===== config.mk =====
export PLATFORM = ihp-sg13g2
export DESIGN_NAME = serial_cla_add_ctrl_flat
export DESIGN_NICKNAME = d
export VERILOG_FILES = /design/src/rtl/serial_cla_add_ctrl_if.sv /design/src/rtl/serial_cla_add_ctrl.sv /design/src/flat_wrapper.sv
export SDC_FILE = /design/constraint.sdc
export NUM_CORES = 1
export LEC_CHECK = 0
export ABC_AREA = 1
export ABC_CLOCK_PERIOD_IN_PS = 900
export BUFFER_PORTS_ARGS = -buffer_cell sg13g2_buf_2
export CORE_ASPECT_RATIO = 1.5
export CORE_MARGIN = 24
export CORE_UTILIZATION = 50
export DETAILED_ROUTE_END_ITERATION = 8
export PLACE_DENSITY = 0.78
export SLEW_MARGIN = 20
export SYNTH_ARGS = -nofsm -noshare
export SYNTH_HDL_FRONTEND = slang
export SYNTH_SLANG_ARGS = --single-unit

===== constraint.sdc =====
create_clock -name clock -period 0.9 [get_ports clock]
set_input_delay 0.18 -clock clock [delete_from_list [all_inputs] [get_ports clock]]
set_output_delay 0.18 -clock clock [all_outputs]
set_load 0.005 [all_outputs]

===== src/rtl/serial_cla_add_ctrl_if.sv =====
// Operand/result handshake bundle for serial_cla_add_ctrl.
// in_sub exists only when SERIAL_CLA_SUB_EN is defined.
`timescale 1ns/1ps
interface serial_cla_add_ctrl_if #(
    parameter int TOTAL_WIDTH = 16
);
    logic                   in_valid;
    logic                   in_ready;
    logic [TOTAL_WIDTH-1:0] in_a;
    logic [TOTAL_WIDTH-1:0] in_b;
`ifdef SERIAL_CLA_SUB_EN
    logic                   in_sub;
`endif
    logic                   out_valid;
    logic                   out_ready;
    logic [TOTAL_WIDTH:0]   out_sum;

    modport master (
        output in_valid, in_a, in_b, out_ready,
`ifdef SERIAL_CLA_SUB_EN
        output in_sub,
`endif
        input  in_ready, out_valid, out_sum
    );

    modport slave (
        input  in_valid, in_a, in_b, out_ready,
`ifdef SERIAL_CLA_SUB_EN
        input  in_sub,
`endif
        output in_ready, out_valid, out_sum
    );
endinterface


===== src/rtl/serial_cla_add_ctrl.sv =====
// Serial wide adder: one 4-bit carry-lookahead slice reused LSB-first, one nibble per cycle.
// Optional subtract mode (in_sub) is enabled by defining SERIAL_CLA_SUB_EN.
`timescale 1ns/1ps
module serial_cla_add_ctrl #(
    parameter int TOTAL_WIDTH = 16
) (
    input  logic                 clock,
    input  logic                 reset_n,
    serial_cla_add_ctrl_if.slave bus,
    output logic                 busy
);
    localparam int NUM_SLICES = TOTAL_WIDTH / 4;
    localparam int CNT_W      = (NUM_SLICES > 1) ? $clog2(NUM_SLICES) : 1;

    generate
        if ((TOTAL_WIDTH <= 0) || ((TOTAL_WIDTH % 4) != 0)) begin : g_bad_width
            $error("serial_cla_add_ctrl: TOTAL_WIDTH must be a nonzero multiple of 4");
        end
    endgenerate

    typedef enum logic [1:0] {
        S_IDLE = 2'd0,
        S_RUN  = 2'd1,
        S_DONE = 2'd2
    } state_t;

    state_t                 r_state;
    state_t                 w_next_state;
    logic [TOTAL_WIDTH-1:0] r_a;
    logic [TOTAL_WIDTH-1:0] r_b;
    logic [TOTAL_WIDTH-1:0] r_result;
    logic [TOTAL_WIDTH:0]   r_sum;
    logic                   r_carry;
    logic [CNT_W-1:0]       r_cnt;

    logic                   w_sub;
    logic                   w_last;
    logic [3:0]             w_p;
    logic [3:0]             w_g;
    logic [3:0]             w_c;
    logic                   w_cout;
    logic [3:0]             w_slice_sum;
    logic [TOTAL_WIDTH+3:0] w_result_cat;
    logic [TOTAL_WIDTH-1:0] w_result_next;

`ifdef SERIAL_CLA_SUB_EN
    assign w_sub = bus.in_sub;
`else
    assign w_sub = 1'b0;
`endif

    // Lookahead slice: every carry is a flat function of p/g and the registered carry-in.
    assign w_p = r_a[3:0] ^ r_b[3:0];
    assign w_g = r_a[3:0] & r_b[3:0];
    assign w_c[0] = r_carry;
    assign w_c[1] = w_g[0] | (w_p[0] & r_carry);
    assign w_c[2] = w_g[1] | (w_p[1] & w_g[0]) | (w_p[1] & w_p[0] & r_carry);
    assign w_c[3] = w_g[2] | (w_p[2] & w_g[1]) | (w_p[2] & w_p[1] & w_g[0])
                  | (w_p[2] & w_p[1] & w_p[0] & r_carry);
    assign w_cout = w_g[3] | (w_p[3] & w_g[2]) | (w_p[3] & w_p[2] & w_g[1])
                  | (w_p[3] & w_p[2] & w_p[1] & w_g[0])
                  | (w_p[3] & w_p[2] & w_p[1] & w_p[0] & r_carry);
    assign w_slice_sum = w_p ^ w_c;

    // New nibble enters at the top so the LSB nibble ends up in bits [3:0] after the last slice.
    assign w_result_cat  = {w_slice_sum, r_result};
    assign w_result_next = w_result_cat[TOTAL_WIDTH+3:4];
    assign w_last        = (r_cnt == CNT_W'(NUM_SLICES - 1));

    always_ff @(posedge clock or negedge reset_n) begin
        if (!reset_n) begin
            r_state <= S_IDLE;
        end else begin
            r_state <= w_next_state;
        end
    end

    // NOTE: every signal driven here gets a default first, so no path can leave one unassigned and infer a latch.
    always_comb begin
        w_next_state  = r_state;
        bus.in_ready  = 1'b0;
        bus.out_valid = 1'b0;
        busy          = 1'b1;
        case (r_state)
            S_IDLE: begin
                bus.in_ready = 1'b1;
                busy         = 1'b0;
                if (bus.in_valid) begin
                    w_next_state = S_RUN;
                end
            end
            S_RUN: begin
                if (w_last) begin
                    w_next_state = S_DONE;
                end
            end
            S_DONE: begin
                bus.out_valid = 1'b1;
                if (bus.out_ready) begin
                    w_next_state = S_IDLE;
                end
            end
            default: begin
                w_next_state = S_IDLE;
            end
        endcase
    end

    // NOTE: state is updated with non-blocking assignments so every register samples pre-edge values.
    always_ff @(posedge clock or negedge reset_n) begin
        if (!reset_n) begin
            r_a      <= '0;
            r_b      <= '0;
            r_result <= '0;
            r_sum    <= '0;
            r_carry  <= 1'b0;
            r_cnt    <= '0;
        end else begin
            case (r_state)
                S_IDLE: begin
                    if (bus.in_valid) begin
                        r_a     <= bus.in_a;
                        r_b     <= w_sub ? ~bus.in_b : bus.in_b;
                        r_carry <= w_sub;
                        r_cnt   <= '0;
                    end
                end
                S_RUN: begin
                    r_a      <= r_a >> 4;
                    r_b      <= r_b >> 4;
                    r_result <= w_result_next;
                    r_carry  <= w_cout;
                    r_cnt    <= r_cnt + 1'b1;
                    if (w_last) begin
                        r_sum <= {w_cout, w_result_next};
                    end
                end
                default: begin
                end
            endcase
        end
    end

    assign bus.out_sum = r_sum;
endmodule


===== src/flat_wrapper.sv =====
// flat-port wrapper written by rule: the top's interface ports become plain ports
module serial_cla_add_ctrl_flat 
#(
    parameter int TOTAL_WIDTH = 16
)
  (clock, reset_n, busy, bus_in_valid, bus_in_a, bus_in_b, bus_out_ready, bus_in_ready, bus_out_valid, bus_out_sum);
  serial_cla_add_ctrl_if #(.TOTAL_WIDTH(TOTAL_WIDTH)) bus_i ();
  input  logic clock;
  input  logic reset_n;
  output logic busy;
  input wire logic [$bits(bus_i.in_valid)-1:0] bus_in_valid;
  input wire logic [$bits(bus_i.in_a)-1:0] bus_in_a;
  input wire logic [$bits(bus_i.in_b)-1:0] bus_in_b;
  input wire logic [$bits(bus_i.out_ready)-1:0] bus_out_ready;
  output wire logic [$bits(bus_i.in_ready)-1:0] bus_in_ready;
  output wire logic [$bits(bus_i.out_valid)-1:0] bus_out_valid;
  output wire logic [$bits(bus_i.out_sum)-1:0] bus_out_sum;
  assign bus_i.in_valid = bus_in_valid;
  assign bus_i.in_a = bus_in_a;
  assign bus_i.in_b = bus_in_b;
  assign bus_i.out_ready = bus_out_ready;
  assign bus_in_ready = bus_i.in_ready;
  assign bus_out_valid = bus_i.out_valid;
  assign bus_out_sum = bus_i.out_sum;
  serial_cla_add_ctrl #(.TOTAL_WIDTH(TOTAL_WIDTH)) u_core (.clock(clock), .reset_n(reset_n), .bus(bus_i), .busy(busy));
endmodule

==> results_tabular.tex, run 1 <==
\begin{tabular}{lr}
\hline
Metric & Value \\
\hline
\multicolumn{2}{l}{\textbf{Power and ir drop}} \\
Lkg Pwr & 0.243 µW \\
Total power density per cell area & approximately 1900 nW/µm² \\
Worst voltage drop across the vdd grid & $\sim$16000 µV \\
\multicolumn{2}{l}{\textbf{Timing}} \\
Unrepaired setup endpoints after global routing & yes \\
Setup skew after layout & between 0.005 and 0.006 ns \\
Number of failing hold endpoints at the final stage & 0 \\
Final-report setup violation count & 47 \\
Worst hold slack & 0.0231 ns \\
Ratio of final minimum period to clock period & 109\% \\
Highest attainable clock frequency & 1.02 GHz \\
Slew headroom & 91.0\% \\
Measured slew at the worst slew-check pin & between 0.2 and 0.25 ns \\
Setup Total Neg Slack & -1.98 ns \\
Final setup slack of the worst path & -0.0787 ns \\
Final Max Slew Viols & 0 \\
Max-fanout violation count & 1 \\
Minimum clock period after layout & 0.979 ns \\
\multicolumn{2}{l}{\textbf{GRT}} \\
Metal3 usage & 8.88\% \\
Total gr overflow & 0 \\
Most used routing layer in global routing & Metal2 \\
Pin count of the biggest net entering global routing & 17 \\
Metal4 track demand over resource in global routing & less than 1\% \\
Antenna violations before repair & 0 \\
Global-route wire length before repair & 15.7 mm \\
Metal2 Use GR & 16.7\% \\
Via count of the first global-routing pass & 2456 \\
Global router's overall resource usage & 6.22\% \\
\multicolumn{2}{l}{\textbf{Worst setup path}} \\
Critical Path Max Stage Delay & 0.20 ns \\
Setup slack on the worst flop-to-flop path & -0.08 ns \\
Instance count on the critical path & 8 \\
Crit Reg-Reg Startpoint & u\_core.r\_state[0]\$\_DFFE\_PN0P\_ \\
Slowest cell on the critical path & sg13g2\_dfrbpq\_2 \\
Critical path, cell by cell & buf\_2, inv\_2, nor2\_2, buf\_2, inv\_8, buf\_4, a21oi\_1, a22oi\_1 \\
Startpoint type of the worst setup path & flip-flop \\
Reg2Reg Depth & 8 \\
Launching instance or port of the critical path & u\_core.r\_state[0]\$\_DFFE\_PN0P\_ \\
Crit path capture type & flip-flop \\
Worst flop-to-flop path endpoint & u\_core.r\_a[7]\$\_DFFE\_PN0P\_ \\
Family with the most delay on the worst path & buffers and inverters \\
Buf+Inv Stages, Crit Path & 5 \\
Highest fanout seen on the critical path & 7 \\
WP data arrival & 1.18 ns \\
Most Frequent Cell on Critical Path & sg13g2\_buf\_2 \\
End point of the critical path & u\_core.r\_a[7]\$\_DFFE\_PN0P\_ \\
Class of the most critical setup path & flip-flop to flip-flop \\
Worst Path Required & 1.11 ns \\
\multicolumn{2}{l}{\textbf{Clock tree}} \\
Master cell of the clock root buffer & sg13g2\_buf\_4 \\
Number of CTS-inserted buffers & 17 \\
H-tree level count & 4 \\
Clock-pin slew on the worst setup and hold paths & 0.03 ns \\
Clock sink total & 66 \\
Clock tree from TritonCTS & built \\
Clock latency on the worst-skew pair & 0.33 ns \\
Bufs on Longest Clock Path & 2 \\
\multicolumn{2}{l}{\textbf{Floorplanning}} \\
Die Ht & 174 µm \\
Die area & 23000 µm² \\
Effective utilization at floorplan & 52.2\% \\
Chip width & 132 µm \\
Core region area & 10200 µm² \\
Standard-cell row count & 32 \\
Well tap count & 0 \\
Total I/O pin count & 56 \\
\multicolumn{2}{l}{\textbf{Cells and area}} \\
Share of final-layout standard cells stronger than drive strength 1 & 35.8\% \\
Antenna diode instance count & 0 \\
Area growth from synthesis to layout & 36.9\% \\
Post-layout net count & 471 \\
\multicolumn{2}{l}{\textbf{Detailed routing}} \\
DR WL Metal3 & 4.10 mm \\
Wirelength, routed & roughly 10 mm \\
Metal2 WL & 6.14 mm \\
Metal4 Wirelength & 218 µm \\
Mean number of vias per cell & 5.42 \\
Final routed wire length divided by cell count & 23.4 µm \\
Remaining design rule violation count & 0 \\
DR iter-0 viols & slightly below 90 \\
Number of routed nets with antenna violations & 0 \\
Total via count after detailed routing & 2423 \\
First-pass iteration count of the detailed router & 4 \\
\multicolumn{2}{l}{\textbf{Place}} \\
Placer congestion estimate & 0.500 \\
Number of buffers inserted by port buffering & 55 \\
Detailed Place HPWL & 7.72 mm \\
\multicolumn{2}{l}{\textbf{Logic synthesis}} \\
Post-Synthesis Cells & 304 \\
Yosys warnings & 1 \\
Synthesis-stage register bit count & 66 \\
Count of cell types in the netlist & 23 \\
Average size of a mapped cell & around 17 µm² \\
Post-Synthesis Cell Area & 5300 µm² \\
Sequential share of the synthesized area & 61.0\% \\
Nets in the synthesized netlist & 340 \\
Dominant synthesized flop cell & sg13g2\_dfrbpq\_1 \\
\multicolumn{2}{l}{\textbf{Run status}} \\
Violated checks & max-fanout violations, negative setup slack \\
Status & finished, violations left \\
\multicolumn{2}{l}{\textbf{Flow run}} \\
Max-cap violations & 0 \\
\multicolumn{2}{l}{\textbf{Min path}} \\
Class of the worst hold path & input port to flip-flop \\
\hline
\end{tabular}
-- sequential cells by signal (all words and copies together), names as in the netlist --
register / flops
u_core.r_carry: 1
u_core.r_result: 12
u_core.r_a: 16
u_core.r_state: 2
u_core.r_cnt: 2
u_core.r_b: 16
u_core.bus.out_sum: 17
-- synthesized netlist by cell type, drive strengths merged (3+ instances only) --
master | instances | area share, %
nor2 | 16 | 2.3
inv | 45 | 4.8
nand2 | 63 | 9.0
buf | 15 | 3.0
a22oi | 24 | 4.9
o21ai | 18 | 3.1
xor2 | 3 | 0.82
dfrbpq | 66 | 61
nand3 | 3 | 0.51
mux2 | 8 | 2.7
xnor2 | 3 | 0.82
a21oi | 36 | 6.2
-- cells in the final DEF (no fill, tap or decap) --
cell	count
sg13g2_and3_1	1
sg13g2_a21oi_2	13
sg13g2_nand2b_1	1
sg13g2_inv_8	2
sg13g2_inv_4	1
sg13g2_nand3_1	3
sg13g2_buf_8	35
sg13g2_buf_1	28
sg13g2_buf_2	73
sg13g2_dlygate4sd3_1	4
sg13g2_nor3_1	1
sg13g2_xnor2_1	3
sg13g2_inv_2	3
sg13g2_dfrbpq_2	7
sg13g2_nand2_2	15
sg13g2_nand2_1	48
sg13g2_a21oi_1	23
sg13g2_buf_4	2
sg13g2_nor2_1	9
sg13g2_xor2_1	3
sg13g2_nor2b_1	1
sg13g2_nor2_2	7
sg13g2_o21ai_1	18
sg13g2_buf_16	2
sg13g2_dfrbpq_1	59
sg13g2_mux2_1	8
sg13g2_a22oi_1	24
sg13g2_inv_1	53
-- stage by stage --
step / utilization (%) / total power (µW) / worst slack, ns / std cells / instance area, µm²
after floorplan: - / 8650 / 0.0746 / 304 / 5300
after global placement: 60.1 / 9850 / 0.0268 / 391 / 6110
after detailed placement: 60.2 / 10100 / -0.123 / 392 / 6110
after CTS: 66.4 / 12600 / -0.0889 / 429 / 6750
after global routing: 71.4 / 14300 / -0.144 / 447 / 7250
final: 71.4 / 13600 / -0.0787 / 447 / 7250
-- worst min-delay path by stage --
stage | startpoint | slack, ns | depth (start not counted) | endpoint
after floorplan | u_core.r_cnt[1]$_DFFE_PN0P_ | 0.26 | 2 | u_core.r_cnt[1]$_DFFE_PN0P_
after CTS | bus_in_b[14] | 0.0007 | 3 | u_core.r_b[14]$_DFFE_PN0P_
after detailed placement | u_core.bus.out_sum[5]$_DFFE_PN0P_ | 0.28 | 2 | u_core.bus.out_sum[5]$_DFFE_PN0P_
after global routing | bus_in_a[12] | 0.01 | 3 | u_core.r_a[12]$_DFFE_PN0P_
after global placement | u_core.r_cnt[1]$_DFFE_PN0P_ | 0.27 | 2 | u_core.r_cnt[1]$_DFFE_PN0P_
final | bus_in_a[12] | 0.02 | 3 | u_core.r_a[12]$_DFFE_PN0P_
-- worst min-delay path, stage by stage --
cell and delay [ns]:
sg13g2_buf_2 0.06, sg13g2_nand2_1 0.04, sg13g2_o21ai_1 0.04
-- kinds of logic after synthesis --
kind of cell | count (synthesis) | synth area share (%)
xor+xnor | 6 | 1.64
compound gates | 78 | 14.2
buf+inv | 60 | 7.81
simple gates | 86 | 12.6
mux | 8 | 2.74
flops | 66 | 61.0
-- layout make-up --
cell class,instances,area (µm²)
Clock buffer,17,392
Clock inverter,14,76.2
Sequential cell,66,3250
Fill cell,458,2910
Multi-Input combinational cell,178,1770
Timing Repair Buffer,127,1480
Inverter,45,281
-- metal layers --
layer,vias to the layer above,share of wire [%]
Metal3,40,39
Metal5,-,0
Metal1,1324,-
Metal2,1059,59
Metal4,0,2.1
-- repair_timing --
item                                    4_1_cts  5_1_grt
setup buffers                                 8       14
endpoints found under the setup margin       18       64
pin swaps                                     4       14
gates resized for setup                      27       56
endpoints found under the hold margin         0        4
hold buffers                                  0        4
-- where the power goes --
group          internal (µW)  total [µW]  switching, µW
Clock                   1380        2210            830
Combinational           2500        4830           2340
Sequential              5980        6520            533
Power figures use the tool's default switching activity.
==> run 2: changes to the inputs <==
- RECOVER_POWER: unset -> 25
- SETUP_SLACK_MARGIN: unset -> 0.5
==> run 2 against run 1 <==
  * Sequential power is 1% higher
  * The run still ends with max-fanout violations, negative setup slack unresolved
  * Critical endpoint is now u_core.r_carry$_DFFE_PN0P_
  * Critical path depth is 2 higher
  * Largest power group is now combinational cells
  * Sequential share of layout area is 6.6 points lower
  * Non-clock buffer count is 36 higher
  * Clock skew is 0.0012 ns lower
  * Register-to-register slack better by 0.02 ns
  * Hold slack worse by 0.011 ns
  * Wire length is 30% higher
  * Highest routed layer is now Metal5
==> results_tabular.tex, run 2 (same netlist as run 1, synthesis figures left out) <==
\begin{tabular}{lr}
\hline
Metric & Value \\
\hline
\multicolumn{2}{l}{\textbf{Run status}} \\
Status & finished, violations left \\
Violated checks & max-fanout violations, negative setup slack \\
\multicolumn{2}{l}{\textbf{Worst setup path}} \\
Most Frequent Cell on Critical Path & sg13g2\_nand2\_2 \\
Class of the most critical setup path & flip-flop to flip-flop \\
Worst Path Required & 1.12 ns (about the same) \\
Critical path, cell by cell & nor2\_2, o21ai\_1, nand2\_1, nand2\_2, nand2\_2, nand2\_2, nand2\_2, nand2\_2, nand2\_2, nand2\_2 \\
Slowest cell on the critical path & sg13g2\_dfrbpq\_2 \\
Highest fanout seen on the critical path & 3 (-4) \\
Critical Path Max Stage Delay & 0.20 ns (about the same) \\
Crit path capture type & flip-flop \\
Startpoint type of the worst setup path & flip-flop \\
WP data arrival & 1.17 ns (about the same) \\
\multicolumn{2}{l}{\textbf{Clock tree}} \\
Number of CTS-inserted buffers & 17 (unchanged) \\
Clock latency on the worst-skew pair & 0.33 ns (about the same) \\
Clock tree from TritonCTS & built \\
H-tree level count & 4 (unchanged) \\
Bufs on Longest Clock Path & 2 (unchanged) \\
Clock-pin slew on the worst setup and hold paths & 0.03 ns (about the same) \\
Clock sink total & 66 (unchanged) \\
Master cell of the clock root buffer & sg13g2\_buf\_4 \\
\multicolumn{2}{l}{\textbf{Cells and area}} \\
Share of final-layout standard cells stronger than drive strength 1 & 46.8\% (+11 points) \\
Share of the core filled with cells & 83.9\% (+13 points) \\
Layout Cell Area excl Fill & 8520 µm² (+18\%) \\
Post-layout net count & 507 (+7.6\%) \\
Sequential Area & 3260 µm² (+0.28\%) \\
Max reg flops & 17 (unchanged) \\
Most common library cell in the layout ignoring fill and taps & sg13g2\_buf\_2 \\
Area growth from synthesis to layout & 60.8\% \\
Antenna diode instance count & 0 (unchanged) \\
Multi-input gate area in the final layout & 2000 µm² (+13\%) \\
Highest-count cells in the layout ignoring fill and taps & sg13g2\_buf\_2, sg13g2\_buf\_1, sg13g2\_dfrbpq\_1 \\
Filler cell count & 308 (-33\%) \\
\multicolumn{2}{l}{\textbf{Timing}} \\
Measured slew at the worst slew-check pin & 0.230 ns (+0.00428 ns) \\
Final setup slack of the worst path & -0.0548 ns (+0.0239 ns) \\
Minimum clock period after layout & 0.955 ns (-0.0239 ns) \\
Number of failing hold endpoints at the final stage & 0 (unchanged) \\
Final-report setup violation count & 26 (-45\%) \\
Slew headroom & 90.8\% (-0.17 points) \\
Highest attainable clock frequency & 1.05 GHz (+2.5\%) \\
Max-fanout violation count & 1 (unchanged) \\
Ratio of final minimum period to clock period & 106\% (-2.7 points) \\
Final Max Slew Viols & 0 (unchanged) \\
Setup skew after layout & 0.00468 ns (-0.00123 ns) \\
Unrepaired setup endpoints after global routing & yes \\
\multicolumn{2}{l}{\textbf{Floorplanning}} \\
Total I/O pin count & 56 (unchanged) \\
Die Ht & 174 µm (unchanged) \\
Core region area & 10200 µm² (unchanged) \\
Die area & 23000 µm² (unchanged) \\
Well tap count & 0 (unchanged) \\
Effective utilization at floorplan & 52.2\% (unchanged) \\
Standard-cell row count & 32 (unchanged) \\
Chip width & 132 µm (unchanged) \\
\multicolumn{2}{l}{\textbf{Detailed routing}} \\
First-pass iteration count of the detailed router & 4 (unchanged) \\
Remaining design rule violation count & 0 (unchanged) \\
Metal4 Wirelength & 468 µm (+110\%) \\
Mean number of vias per cell & 5.76 (+6.2\%) \\
Total via count after detailed routing & 2780 (+15\%) \\
Wirelength, routed & 13.6 mm (+30\%) \\
Number of routed nets with antenna violations & 0 (unchanged) \\
DR iter-0 viols & 134 (+52\%) \\
Final routed wire length divided by cell count & 28.1 µm (+20\%) \\
Metal2 WL & 8.42 mm (+37\%) \\
DR WL Metal3 & 4.68 mm (+14\%) \\
\multicolumn{2}{l}{\textbf{Min path}} \\
Class of the worst hold path & input port to flip-flop \\
\multicolumn{2}{l}{\textbf{Power and ir drop}} \\
Worst voltage drop across the vdd grid & 18100 µV (+16\%) \\
Lkg Pwr & 0.210 µW (-14\%) \\
Total power density per cell area & 1920 nW/µm² (+2.9\%) \\
\multicolumn{2}{l}{\textbf{Place}} \\
Detailed Place HPWL & 7.70 mm (-0.26\%) \\
Placer congestion estimate & 0.500 (about the same) \\
DP Area & 6400 µm² (+4.7\%) \\
Number of buffers inserted by port buffering & 55 (unchanged) \\
\multicolumn{2}{l}{\textbf{GRT}} \\
Pin count of the biggest net entering global routing & 17 (unchanged) \\
Antenna violations before repair & 0 (unchanged) \\
Via count of the first global-routing pass & 2798 (+14\%) \\
Total gr overflow & 0 (unchanged) \\
Global-route wire length before repair & 19.3 mm (+23\%) \\
Global router's overall resource usage & 7.66\% (+1.4 points) \\
\multicolumn{2}{l}{\textbf{Flow run}} \\
Max-cap violations & 0 (unchanged) \\
\hline
\end{tabular}
==> run 2: cell types whose count changed in the layout (fill, tap and decap cells not counted), moves of 20 or more <==
cell,before,now
sg13g2_a21oi_2,13,33
sg13g2_buf_16,2,23
sg13g2_nand2_1,48,26
sg13g2_buf_1,28,58
sg13g2_nand2_2,15,37
sg13g2_a21oi_1,23,3
==> run 2: path summary, 6_finish.rpt <==
kind                                                  from                              end  slack, ns  cells past startpoint
worst min register to register  u_core.r_b[15]$_DFFE_PN0P_       u_core.r_b[15]$_DFFE_PN0P_       0.30                      2
min in group asynchronous                          reset_n        u_core.r_b[5]$_DFFE_PN0P_       0.18                      1
worst min-delay path                          bus_in_b[13]       u_core.r_b[13]$_DFFE_PN0P_       0.01                      3
max in group asynchronous                          reset_n  u_core.r_result[12]$_DFFE_PN0P_       0.31                      3
worst max register to register   u_core.r_a[0]$_DFFE_PN0P_       u_core.r_carry$_DFFE_PN0P_      -0.05                     10
worst max-delay path             u_core.r_a[0]$_DFFE_PN0P_       u_core.r_carry$_DFFE_PN0P_      -0.05                     10
==> run 2: power by group <==
group	switching (µW)	total, µW	internal (µW)
sequential	600	6600	6000
clock	873	2260	1380
combinational	3240	7540	4310
total	4710	16400	11700
==> run 2: critical path: cells and delay by family, from the launching register on <==
family	cells	cell delay [ns]
flip-flops	1	0.20
AO/OA/AOI/OAI	1	0.12
AND/OR/NAND/NOR	9	0.52
==> run 2: per-layer routing <==
layer / GRT usage (%) / share of wire [%] / vias up
Metal3: 10.1 / 34 / 74
Metal5: 0 / 0.044 / -
Metal1: - / - / 1398
Metal2: 21.6 / 62 / 1304
Metal4: 0.356 / 3.4 / 4
==> run 2: what timing repair did <==
item	4_1_cts	5_1_grt
endpoints found under the hold margin	1	5
resized for setup	107	31
setup endpoints to repair	86	86
setup buffers	42	16
pin swaps	48	25
==> run 2: layout make-up <==
cell class,instances,share of cell area [%]
clock buffer,17,4.60
multi-input combinational,178,23.5
inverter,45,3.66
sequential,66,38.2
timing repair buffer,163,29.2
clock inverter,14,0.894
==> run 2: stage by stage <==
| step | total power, µW | std cells | worst slack [ns] | hold WS [ns] | TNS (ns) |
|---|---|---|---|---|---|
| floorplan | 9360 | 304 | 0.0785 | 0.266 | 0 |
| global placement | 10400 | 394 | -0.00494 | 0.279 | -0.0142 |
| detailed placement | 10600 | 394 | -0.0257 | 0.284 | -0.131 |
| CTS | 15200 | 467 | -0.0302 | -0.00167 | -0.0526 |
| global route | 17200 | 483 | -0.125 | -0.0164 | -2.52 |
| finish | 16400 | 483 | -0.0548 | 0.0125 | -0.423 |
==> run 3: changes to the inputs <==
- TNS_END_PERCENT: unset -> 20
==> run 3 against run 2 <==
  * The flow still finishes with violations (max-fanout violations, negative setup slack)
  * Clock power decreased by 2%
  * Count of clock-buffer cells in the layout unchanged
  * Hold slack improved by 0.0097 ns
  * Clock skew increased by 0.00084 ns
  * Largest cell class unchanged
  * Largest power group is now sequential cells
  * Highest routed layer unchanged
==> results_tabular.tex, run 3 (same netlist as run 1, synthesis figures left out) <==
\begin{tabular}{lr}
\hline
Metric & Value \\
\hline
\multicolumn{2}{l}{\textbf{Min path}} \\
Number of cells on the worst hold path & 3 (unchanged) \\
Class of the worst hold path & input port to flip-flop \\
\multicolumn{2}{l}{\textbf{Power and ir drop}} \\
Total power density per cell area & 1870 nW/µm² (-3.0\%) \\
Fraction of power consumed by sequential logic & 48.7\% (+8.4 points) \\
Clock Power Share & 16.5\% (+2.7 points) \\
Lkg Pwr & 0.247 µW (+17\%) \\
Fraction of power spent switching nets & 26.9\% (-1.8 points) \\
Internal Pwr Total & 9820 µW (-16\%) \\
Switching power & 3610 µW (-23\%) \\
Comb pwr share & 34.8\% (-11 points) \\
Total power after layout & 13400 µW (-18\%) \\
Worst voltage drop across the vdd grid & 21400 µV (+18\%) \\
\multicolumn{2}{l}{\textbf{Timing}} \\
Ratio of final minimum period to clock period & 107\% (+0.46 points) \\
Final Max Slew Viols & 0 (unchanged) \\
Number of failing hold endpoints at the final stage & 0 (unchanged) \\
Highest attainable clock frequency & 1.04 GHz (-0.43\%) \\
Slew headroom & 92.5\% (+1.6 points) \\
Minimum clock period after layout & 0.959 ns (+0.00412 ns) \\
Measured slew at the worst slew-check pin & 0.189 ns (-0.0413 ns) \\
Final setup slack of the worst path & -0.0589 ns (-0.00412 ns) \\
Unrepaired setup endpoints after global routing & yes \\
Max-fanout violation count & 1 (unchanged) \\
Worst hold slack & 0.0222 ns (+0.00974 ns) \\
Setup skew after layout & 0.00552 ns (+0.000839 ns) \\
Final-report setup violation count & 41 (+58\%) \\
\multicolumn{2}{l}{\textbf{Clock tree}} \\
Clock latency on the worst-skew pair & 0.33 ns (about the same) \\
Clock-pin slew on the worst setup and hold paths & 0.03 ns (about the same) \\
Clock sink total & 66 (unchanged) \\
Clock tree from TritonCTS & built \\
Number of CTS-inserted buffers & 17 (unchanged) \\
Master cell of the clock root buffer & sg13g2\_buf\_4 \\
Bufs on Longest Clock Path & 2 (unchanged) \\
H-tree level count & 4 (unchanged) \\
Hold buffers post-CTS & 0 \\
\multicolumn{2}{l}{\textbf{Cells and area}} \\
Antenna diode instance count & 0 (unchanged) \\
Most common library cell in the layout ignoring fill and taps & sg13g2\_buf\_2 \\
Filler cell count & 454 (+47\%) \\
Area growth from synthesis to layout & 35.8\% \\
Share of final-layout standard cells stronger than drive strength 1 & 35.6\% (-11 points) \\
Post-layout instance count excluding filler cells & 447 (-7.5\%) \\
Max reg flops & 17 (unchanged) \\
Share of the core filled with cells & 70.8\% (-13 points) \\
Post-layout net count & 471 (-7.1\%) \\
Highest-count cells in the layout ignoring fill and taps & sg13g2\_buf\_2, sg13g2\_nand2\_1, sg13g2\_inv\_1 \\
\multicolumn{2}{l}{\textbf{GRT}} \\
Global-route wire length before repair & 15.9 mm (-18\%) \\
Pin count of the biggest net entering global routing & 17 (unchanged) \\
Antenna violations before repair & 0 (unchanged) \\
Total gr overflow & 0 (unchanged) \\
Global router's overall resource usage & 6.29\% (-1.4 points) \\
Via count of the first global-routing pass & 2428 (-13\%) \\
\multicolumn{2}{l}{\textbf{Place}} \\
Placed Cells incl. Taps & 397 (+0.76\%) \\
Detailed Place HPWL & 7.75 mm (+0.67\%) \\
Number of buffers inserted by port buffering & 55 (unchanged) \\
Placer congestion estimate & 0.505 (+1.0\%) \\
\multicolumn{2}{l}{\textbf{Run status}} \\
Status & finished, violations left \\
Violated checks & max-fanout violations, negative setup slack \\
\multicolumn{2}{l}{\textbf{Detailed routing}} \\
Remaining design rule violation count & 0 (unchanged) \\
Final routed wire length divided by cell count & 23.8 µm (-15\%) \\
Mean number of vias per cell & 5.55 (-3.5\%) \\
Number of routed nets with antenna violations & 0 (unchanged) \\
DR iter-0 viols & 196 (+46\%) \\
Wirelength, routed & 10.6 mm (-22\%) \\
Total via count after detailed routing & 2482 (-11\%) \\
First-pass iteration count of the detailed router & 5 (+1) \\
\multicolumn{2}{l}{\textbf{Floorplanning}} \\
Die Ht & 174 µm (unchanged) \\
Chip width & 132 µm (unchanged) \\
Core region area & 10200 µm² (unchanged) \\
Total I/O pin count & 56 (unchanged) \\
Well tap count & 0 (unchanged) \\
Standard-cell row count & 32 (unchanged) \\
Effective utilization at floorplan & 52.2\% (unchanged) \\
Die area & 23000 µm² (unchanged) \\
\multicolumn{2}{l}{\textbf{Worst setup path}} \\
Worst Path Required & 0.72 ns (-0.40 ns) \\
Crit path capture type & primary output \\
Class of the most critical setup path & flip-flop to primary output \\
Highest fanout seen on the critical path & 3 (unchanged) \\
Buf+Inv Stages, Crit Path & 3 (+3) \\
Reg2Reg Depth & 8 (-2) \\
Family with the most delay on the worst path & flip-flops \\
Startpoint type of the worst setup path & flip-flop \\
Instance count on the critical path & 4 (-6) \\
Critical Path Max Stage Delay & 0.20 ns (about the same) \\
WP data arrival & 0.78 ns (-0.39 ns) \\
Slowest cell on the critical path & sg13g2\_dfrbpq\_2 \\
Critical path, cell by cell & nor2\_2, buf\_1, inv\_1, buf\_2 \\
\multicolumn{2}{l}{\textbf{Flow run}} \\
Max-cap violations & 0 (unchanged) \\
\hline
\end{tabular}
run 3: worst reg2reg max path, stage delays in order, from the launching register on:
cell and delay [ns]:
sg13g2_dfrbpq_2 0.21, sg13g2_buf_1 0.09, sg13g2_inv_2 0.04, sg13g2_nor2_2 0.07, sg13g2_buf_8 0.09, sg13g2_buf_2 0.10, sg13g2_buf_4 0.12, sg13g2_nand2_1 0.05
sg13g2_o21ai_1 0.04
run 3: repair_timing:
action	CTS	global route
setup endpoints to repair	86	86
endpoints found under the hold margin	0	1
resized for setup	32	39
setup buffers	16	3
pin swaps	15	11
run 3: cell type report:
class	count	area (µm²)	area share [%]
multi-input cells	178	1750	24.4
inverters	45	267	3.71
clock inverters	14	76.2	1.06
flip-flops and latches	66	3260	45.3
repair buffers	127	1450	20.1
clock buffers	17	392	5.44
run 3: metal layers:
metal / share of wire (%) / global-route usage [%] / up-vias / routed length (µm)
Metal5: 0.15 / 0 / - / 16
Metal4: 3.9 / 0 / 3 / 416
Metal1: - / - / 1320 / -
Metal3: 39 / 8.76 / 69 / 4100
Metal2: 57 / 17.4 / 1090 / 6080
run 3: path summary, 6_finish.rpt:
check	start	to	slack [ns]
max reg2reg	u_core.r_state[0]$_DFFE_PN0P_	u_core.r_result[10]$_DFFE_PN0P_	-0.05
min	bus_in_b[13]	u_core.r_b[13]$_DFFE_PN0P_	0.02
min reg2reg	u_core.bus.out_sum[5]$_DFFE_PN0P_	u_core.bus.out_sum[5]$_DFFE_PN0P_	0.28
min in group asynchronous	reset_n	u_core.r_b[7]$_DFFE_PN0P_	0.25
max	u_core.r_state[1]$_DFFE_PN0P_	busy	-0.06
max in group asynchronous	reset_n	u_core.r_result[14]$_DFFE_PN0P_	0.39
run 3: through the flow:
stage               worst slack, ns  TNS, ns  cell area [µm²]
detailed placement          -0.0373   -0.214             6210
global placement             0.0107        0             6210
finish                      -0.0589   -0.921             7200
floorplan                    0.0781        0             5410
CTS                         -0.0795    -1.04             6930
global route                 -0.124    -3.93             7200
run 3: power groups by stage:
stage	combinational (µW)	sequential, µW	clock, µW
CTS	4080	6500	2260
finish	4670	6540	2220
global placement	3540	6470	0
detailed placement	3680	6510	0
floorplan	2520	6390	0
global route	5160	6660	2400
